[config.mk]
export PLATFORM = ihp-sg13g2
export DESIGN_NAME = sobel_edge_detect
export DESIGN_NICKNAME = d
export VERILOG_FILES = /design/src/rtl/sobel_edge_detect.sv
export SDC_FILE = /design/constraint.sdc
export NUM_CORES = 1
export LEC_CHECK = 0
export BUFFER_PORTS_ARGS = -buffer_cell sg13g2_buf_2
export CAP_MARGIN = 20
export CORE_ASPECT_RATIO = 0.7
export CORE_MARGIN = 20
export CORE_UTILIZATION = 55
export CTS_CLUSTER_DIAMETER = 80
export DETAILED_ROUTE_END_ITERATION = 6
export GPL_TIMING_DRIVEN = 0
export PLACE_DENSITY = 0.73
export REMOVE_ABC_BUFFERS = 1
export SLEW_MARGIN = 20
export SYNTH_ARGS = -nofsm -noshare
export SYNTH_HDL_FRONTEND = slang
export SYNTH_SLANG_ARGS = --single-unit
[constraint.sdc]
create_clock -name sclk -period 2.3 [get_ports sclk]
set_input_delay 0.23 -clock sclk [delete_from_list [all_inputs] [get_ports sclk]]
set_output_delay 0.23 -clock sclk [all_outputs]
set_load 0.05 [all_outputs]
[src/rtl/sobel_edge_detect.sv]
// Sobel |Gx|+|Gy| edge detector on a 3x3 window stream, 3-cycle pipeline,
// binary RGB565 output with blanking of the incomplete-window border.
module sobel_edge_detect #(
  parameter logic [10:0] THRESHOLD = 11'd40,
  parameter int          COL_W     = 11,
  parameter int          ROW_W     = 10
) (
  input  logic        sclk,
  input  logic        s_rst,
  input  logic        frame_vsync,
  input  logic        process_href,
  input  logic        process_wrreq,
  input  logic [7:0]  matrix_p11,
  input  logic [7:0]  matrix_p12,
  input  logic [7:0]  matrix_p13,
  input  logic [7:0]  matrix_p21,
  input  logic [7:0]  matrix_p22,
  input  logic [7:0]  matrix_p23,
  input  logic [7:0]  matrix_p31,
  input  logic [7:0]  matrix_p32,
  input  logic [7:0]  matrix_p33,
  output logic        sobel_href,
  output logic        sobel_wrreq,
  output logic [15:0] sobel_wrdata
);

  localparam logic [COL_W-1:0] COL_ONE = COL_W'(1);
  localparam logic [ROW_W-1:0] ROW_ONE = ROW_W'(1);

  // Reset asserts asynchronously, releases two clocks after s_rst falls
  logic [1:0] rst_sync_q;
  logic       rst;

  always_ff @(posedge sclk or posedge s_rst) begin
    if (s_rst) rst_sync_q <= 2'b11;
    else       rst_sync_q <= {rst_sync_q[0], 1'b0};
  end

  assign rst = rst_sync_q[1];

  logic [COL_W-1:0] col_cnt_q, col_cnt_d;
  logic [ROW_W-1:0] row_cnt_q, row_cnt_d;
  logic             href_q;

  logic [9:0]  gx_p_d, gx_n_d, gy_p_d, gy_n_d;
  logic [9:0]  gx_p_q, gx_n_q, gy_p_q, gy_n_q;
  logic        border_d;
  logic        border1_q, href1_q, wrreq1_q;

  logic [9:0]  gx_abs_d, gy_abs_d, gx_abs_q, gy_abs_q;
  logic        border2_q, href2_q, wrreq2_q;

  logic [10:0] sum_d;
  logic [15:0] wrdata_d, wrdata_q;
  logic        href3_q, wrreq3_q;

  always_comb begin
    col_cnt_d = col_cnt_q;
    if (!process_href)
      col_cnt_d = '0;
    else if (process_wrreq && (col_cnt_q != '1))
      col_cnt_d = col_cnt_q + COL_ONE;

    row_cnt_d = row_cnt_q;
    if (frame_vsync)
      row_cnt_d = '0;
    else if (href_q && !process_href && (row_cnt_q != '1))
      row_cnt_d = row_cnt_q + ROW_ONE;
  end

  always_comb begin
    gx_p_d   = {2'b00, matrix_p13} + {1'b0, matrix_p23, 1'b0} + {2'b00, matrix_p33};
    gx_n_d   = {2'b00, matrix_p11} + {1'b0, matrix_p21, 1'b0} + {2'b00, matrix_p31};
    gy_p_d   = {2'b00, matrix_p31} + {1'b0, matrix_p32, 1'b0} + {2'b00, matrix_p33};
    gy_n_d   = {2'b00, matrix_p11} + {1'b0, matrix_p12, 1'b0} + {2'b00, matrix_p13};
    border_d = (col_cnt_q < COL_W'(2)) || (row_cnt_q < ROW_W'(2));

    gx_abs_d = (gx_p_q >= gx_n_q) ? (gx_p_q - gx_n_q) : (gx_n_q - gx_p_q);
    gy_abs_d = (gy_p_q >= gy_n_q) ? (gy_p_q - gy_n_q) : (gy_n_q - gy_p_q);

    sum_d    = {1'b0, gx_abs_q} + {1'b0, gy_abs_q};
    wrdata_d = (!border2_q && (sum_d > THRESHOLD)) ? 16'hFFFF : 16'h0000;
  end

  always_ff @(posedge sclk or posedge rst) begin
    if (rst) begin
      col_cnt_q <= '0;
      row_cnt_q <= '0;
      href_q    <= 1'b0;
      gx_p_q    <= '0;
      gx_n_q    <= '0;
      gy_p_q    <= '0;
      gy_n_q    <= '0;
      border1_q <= 1'b0;
      href1_q   <= 1'b0;
      wrreq1_q  <= 1'b0;
      gx_abs_q  <= '0;
      gy_abs_q  <= '0;
      border2_q <= 1'b0;
      href2_q   <= 1'b0;
      wrreq2_q  <= 1'b0;
      wrdata_q  <= '0;
      href3_q   <= 1'b0;
      wrreq3_q  <= 1'b0;
    end else begin
      col_cnt_q <= col_cnt_d;
      row_cnt_q <= row_cnt_d;
      href_q    <= process_href;
      gx_p_q    <= gx_p_d;
      gx_n_q    <= gx_n_d;
      gy_p_q    <= gy_p_d;
      gy_n_q    <= gy_n_d;
      border1_q <= border_d;
      href1_q   <= process_href;
      wrreq1_q  <= process_wrreq;
      gx_abs_q  <= gx_abs_d;
      gy_abs_q  <= gy_abs_d;
      border2_q <= border1_q;
      href2_q   <= href1_q;
      wrreq2_q  <= wrreq1_q;
      wrdata_q  <= wrdata_d;
      href3_q   <= href2_q;
      wrreq3_q  <= wrreq2_q;
    end
  end

  assign sobel_href   = href3_q;
  assign sobel_wrreq  = wrreq3_q;
  assign sobel_wrdata = wrdata_q;

endmodule

# [Word level (Yosys, flattened, before mapping)]
# Cells that the tools add are included.
[totals] register_bits=107 latch_bits=0 mem_bits_rw=0 mem_bits_ro=0 inputBits=77 memories=0
[op_classes] addsub=15 n_mul=0 div=0 magnitude_cmp=5 n_eq_ne=3 shift=0 mux=7 n_bitwise=0 reduce_logical=8
[ops] cell="adder 10 x 8 -> 10 bit" n=4
[ops] cell="adder 8 x 9 -> 10 bit" n=4
[ops] cell="2-to-1 mux 10 bit" n=4
[ops] cell="subtractor 10 bit" n=4
[ops] cell="2-to-1 mux 11 bit" n=2
[ops] cell="greater-or-equal comparator 10 bit" n=2
[ops] cell="2-to-1 mux 16 bit" n=1
[ops] cell="adder 10 x 10 -> 11 bit" n=1
[ops] cell="adder 11 x 1 -> 11 bit, second input constant" n=1
[ops] cell="> comparator 11 x 6 -> 1 bit, second input constant" n=1
[ops] cell="< comparator 11 x 2 -> 1 bit, second input constant" n=1
[ops] cell="inequality test 11 bit, second input constant" n=1
[ops] cell="adder 10 x 1 -> 10 bit, second input constant" n=1
[ops] cell="< comparator 10 x 2 -> 1 bit, second input constant" n=1
[ops] cell="inequality test 10 bit, second input constant" n=1
[ops] cell="logical AND 1 bit" n=4
[ops] cell="logical NOT 1 bit" n=2
[ops] cell="inequality test 2 x 1 -> 1 bit, second input constant" n=1
[ops] cell="nonzero test 2 bit" n=1
[ops] cell="logical OR 1 bit" n=1

# [Logic depth before layout (Yosys ltp)]
[depth] word_depth=5 depth_mapped=14 ltp_nobuf=11

# [Worst setup path after synthesis]
# No wires, ideal clock.
[synth_path] path_kind="input to register" from="in matrix_p13[1]" to="reg gx_p_q[8]" setup_ns=0.123 arrival_ns=1.875 slack_ns=0.302 path_stages=13 path_cell_list="buf_1 > nor2b_1 > nand3_1 > nand3_1 > or4_1 > a21o_1 > buf_4 > a21o_1 > a221oi_1 > nand3b_1 > mux2_1 > nor4_2 > o21ai_1"
[synth_between] elab_chain_cells=2
[synth_lines] item="start: declaration" line="15" source="input logic [7:0] matrix_p13,"
[synth_lines] item="adder 8 x 9 -> 10 bit" line="72" source="gx_p_d = {2'b00, matrix_p13} + {1'b0, matrix_p23, 1'b0} + {2'b00, matrix_p33};"
[synth_lines] item="adder 10 x 8 -> 10 bit" line="72"
[synth_lines] item="named net gx_p_d[8]" line="45" source="logic [9:0] gx_p_d, gx_n_d, gy_p_d, gy_n_d;"
[synth_lines] item="end signal: assignment" line="109" source="gx_p_q <= gx_p_d;"
[synth_lines] item="end: declaration" line="46" source="logic [9:0] gx_p_q, gx_n_q, gy_p_q, gy_n_q;"
# The timed path passes the listed nets, and every way through them passes these cells.
# A chain may end at the register's enable or synchronous reset.

# [Worst setup path after layout]
[layout_path] from="reg gy_p_q[6]" to="reg gy_abs_q[8]"
[layout_between] elab_chain_cells=2
[layout_lines] item="start: declaration" line="46"
[layout_lines] item="start signal: assignment" line="111" source="gy_p_q <= gy_p_d;"
[layout_lines] item="subtractor 10 bit / greater-or-equal comparator 10 bit (equally long branches)" line="79" source="gy_abs_d = (gy_p_q >= gy_n_q) ? (gy_p_q - gy_n_q) : (gy_n_q - gy_p_q);"
[layout_lines] item="2-to-1 mux 10 bit *" line="79"
[layout_lines] item="named net gy_abs_d[8]" line="50" source="logic [9:0] gx_abs_d, gy_abs_d, gx_abs_q, gy_abs_q;"
[layout_lines] item="end signal: assignment" line="117" source="gy_abs_q <= gy_abs_d;"
[layout_lines] item="end: declaration" line="50"
# Mark *: on every way through the listed nets, which the timed path passes. The rest lies on a longest branch.

==> impl_results.md <==
* Startpoint types: flop
* Cells after Synth at 1,141
* PwrDens at 438 nW/um2
* Antenna cell count at 0
* Hold Path Class: input port to flop
* Metal2 Wirelength at approximately 13,000 um
* Cell taking the most area after synthesis: dfrbpq_1
* DRC viols at 0
* Worst Max-Slew Pin Slew at 0.325 ns
* CP max stage cell: dfrbpq_1
* R2r setup slk at around 0.13 ns
* Share of the synthesized area in the top cell type at 30.7%
* Placer Congestion at 0.552
* Fillers at about 1,400
* CTS max path bufs at 2
* Vias in the first global route at 7,360
* Max-cap viol count at 0
* DRT iter0 DRCs at 349
* Nets@finish at between 1,000 and 1,500
* GR Util Metal3 at roughly 15%
* Metal3 wire length at roughly 13,000 um
* Metal4 Use GR at 0%
* # IOs at 95
* Die Wd at 235 um
* GRT Resource Usage Total at 8.64%
* Design area at roughly 16,000 um2
* Clock buffer count from CTS at 17
* Fin. max-slew vios at 0
* Synth area leaders: dfrbpq_1 (31%), xnor2_1 (11%), o21ai_1 (7.1%)
* Min cycle time layout at ~2.2 ns
* Drt total wl at about 27,000 um
* WHS at slightly below 0.06 ns
* WHS Path Cells at 2
* Critical Path Max Stage Delay at ~0.25 ns
* Leading cell types by count after synthesis: o21ai_1 (115), nor2_1 (114), xnor2_1 (109)
* Metal4 wire len at 878 um
* Peak VDD IR at 0.0120 V
* Area Growth Syn to Fin at 8.67%
* Port bufs at 86
* Peak Freq at about 460 MHz
* Worst-path cell chain: nor2b_1 > o21ai_1 > nand4_1 > a221oi_1 > nand3b_1 > nand3b_1 > buf_2 > buf_2 > mux2_1 > o21ai_1 > a21oi_1 > o21ai_1 > xnor2_1
* GRT Metal2 Usage at 20.0%
* Detailed-route wire length per cell at 22.4 um
* Primary FF master, synth: dfrbpq_1
* Endpoint class of the critical path: flop
* CP max FO at 8
* CTS tree: done
* Clock Tree Root: buf_8
* Reg clk slew, reported paths at 0.03 ns
* WP data required at around 2.5 ns
* Clock Sink Count at 92
* GRT busiest layer: Metal2
* Clock latency on the worst-skew pair at between 0.3 and 0.4 ns
* Setup TNS at 0 ns
* Worst rel slew slack at 87.0%
* Gr ovfl total at 0
* Placed cells at 1,183
* # Taps at 0
* Outcome: finished with violations
* Average cell area after synthesis at 12.9 um2
* Final worst path period share at 94.5%
* Core area at 25,800 um2
* Hold Fails Final Rpt at 0
* Initial Utilization at 56.9%
* Cell area after synthesis at 14,700 um2
* R2R cell count at 13
* Count leader, synth: o21ai_1
* Largest net degree at the start of global routing at 17
* Crit path top cell by count: o21ai_1
* Yosys warns at 1
* Final setup fails at 0
* Pins over their fanout limit at 1
* Initial antenna violation count at 0
* First-pass GRT wire length at 43,500 um
* Pwr Total at roughly 7 mW
* Via count at 7,581
* Unique masters post-synth at 32
* Crit path kind: flop to flop
* Violated checks: fanout limit
* Final non-filler cell total at 1,212
* First-pass detailed-route iteration total at 5
* Post-DP Area at 15,100 um2
* Rows at 35
* CTS H-Tree Depth at 4
* Remaining antenna violation count after routing at 0
* Register bit total from synthesis at 92
* Dpl hpwl at 22,100 um
* Die area at between 40,000 and 50,000 um2
* Pleak at 698 nW
* Worst Skew at 0.0191 ns
* Arrival time at the worst endpoint at between 2 and 2.5 ns
* Share of cells above drive strength 1 at 9.24%
* Die height at between 150 and 200 um
* Vias/cell at 6.25
* Fraction of the yosys area taken by sequential cells at a little under a third
[report_power, final]
| part | total, mW | switching (mW) | internal, mW |
|---|---|---|---|
| Clock | 1.52 | 0.477 | 1.05 |
| Sequential | 2.94 | 0.231 | 2.71 |
| Combinational | 2.51 | 1.43 | 1.08 |
| Total | 6.98 | 2.14 | 4.84 |
[worst paths after layout]
path                                     from            end
min in group asynchronous               s_rst  rst_sync_q[1]
worst min register to register  rst_sync_q[0]  rst_sync_q[1]
worst min-delay path              frame_vsync   row_cnt_q[5]
worst max register to register      gy_p_q[6]    gy_abs_q[8]
max in group asynchronous       rst_sync_q[1]    gy_abs_q[6]
worst max-delay path                gy_p_q[6]    gy_abs_q[8]
[metal layers]
layer	share of wire, %	vias to the layer above
Metal2	48	3338
Metal3	48	203
Metal4	3.2	2
Metal5	0.015	-
Metal1	-	4038
[cell type report]
class                      count  area, um2  area share, %
multi-input combinational    887       9070           56.9
tie                            1       7.26         0.0455
inverter                      68        370           2.32
sequential                    92       4510           28.3
clock buffer                  17        749           4.70
timing repair buffer         143       1220           7.63
clock inverter                 4       21.8          0.137
[registers in the layout, summed over array words and instances, names as in the netlist, 2 cells and up]
signal	flops
rst_sync_q	2
gx_abs_q	10
gy_p_q	10
gy_n_q	10
gx_n_q	10
gy_abs_q	10
row_cnt_q	10
gx_p_q	10
col_cnt_q	11
[repair_timing]
| item | CTS | global route |
|---|---|---|
| hold buffers | 0 | 2 |
| setup buffers | 0 | 6 |
| hold endpoints to repair | 0 | 2 |
| resized for setup | 0 | 3 |
| setup endpoints to repair | 0 | 5 |
[cells in the final DEF (no fill, tap or decap), drive strengths merged, types with 2 or more instances in the layout]
cell,netlist,layout
or4,4,4
a22oi,24,24
nand2b,27,27
and3,6,6
or3,9,9
a21o,29,29
dlygate4sd3,0,2
and4,5,5
nor3,24,24
nand3,42,42
nand2,103,103
a221oi,21,21
mux2,16,16
buf,93,158
inv,68,72
dfrbpq,92,92
nor4,18,18
xor2,36,36
xnor2,109,109
o21ai,115,115
nand3b,6,6
or2,23,23
nand4,15,15
nor2,114,114
nor2b,27,27
a21oi,78,78
and2,36,36
[critical path: cells and delay by family, from the launching register on]
kind / cells / cell delay (ns)
mux: 1 / 0.16
xor+xnor: 1 / 0.11
buf+inv: 2 / 0.28
simple gates: 4 / 0.52
compound gates: 5 / 0.74
flops: 1 / 0.25
[logic make-up after synthesis]
family | Yosys count | share of synthesized area (%)
and+or+nand+nor | 459 | 27.0
other | 1 | 0.0495
DFF | 92 | 30.7
xor gates and xnor gates | 145 | 14.3
muxes | 16 | 1.98
AOI/OAI and AO/OA | 267 | 18.4
buffers and inverters | 161 | 7.44
[metrics by stage]
step,worst slack (ns),util [%]
floorplan,-0.290,-
global placement,-0.115,57.1
detailed placement,-0.216,58.5
CTS,0.0891,61.5
global route,-0.0327,61.9
finish,0.127,61.9
(Power assumes the default switching activity.)
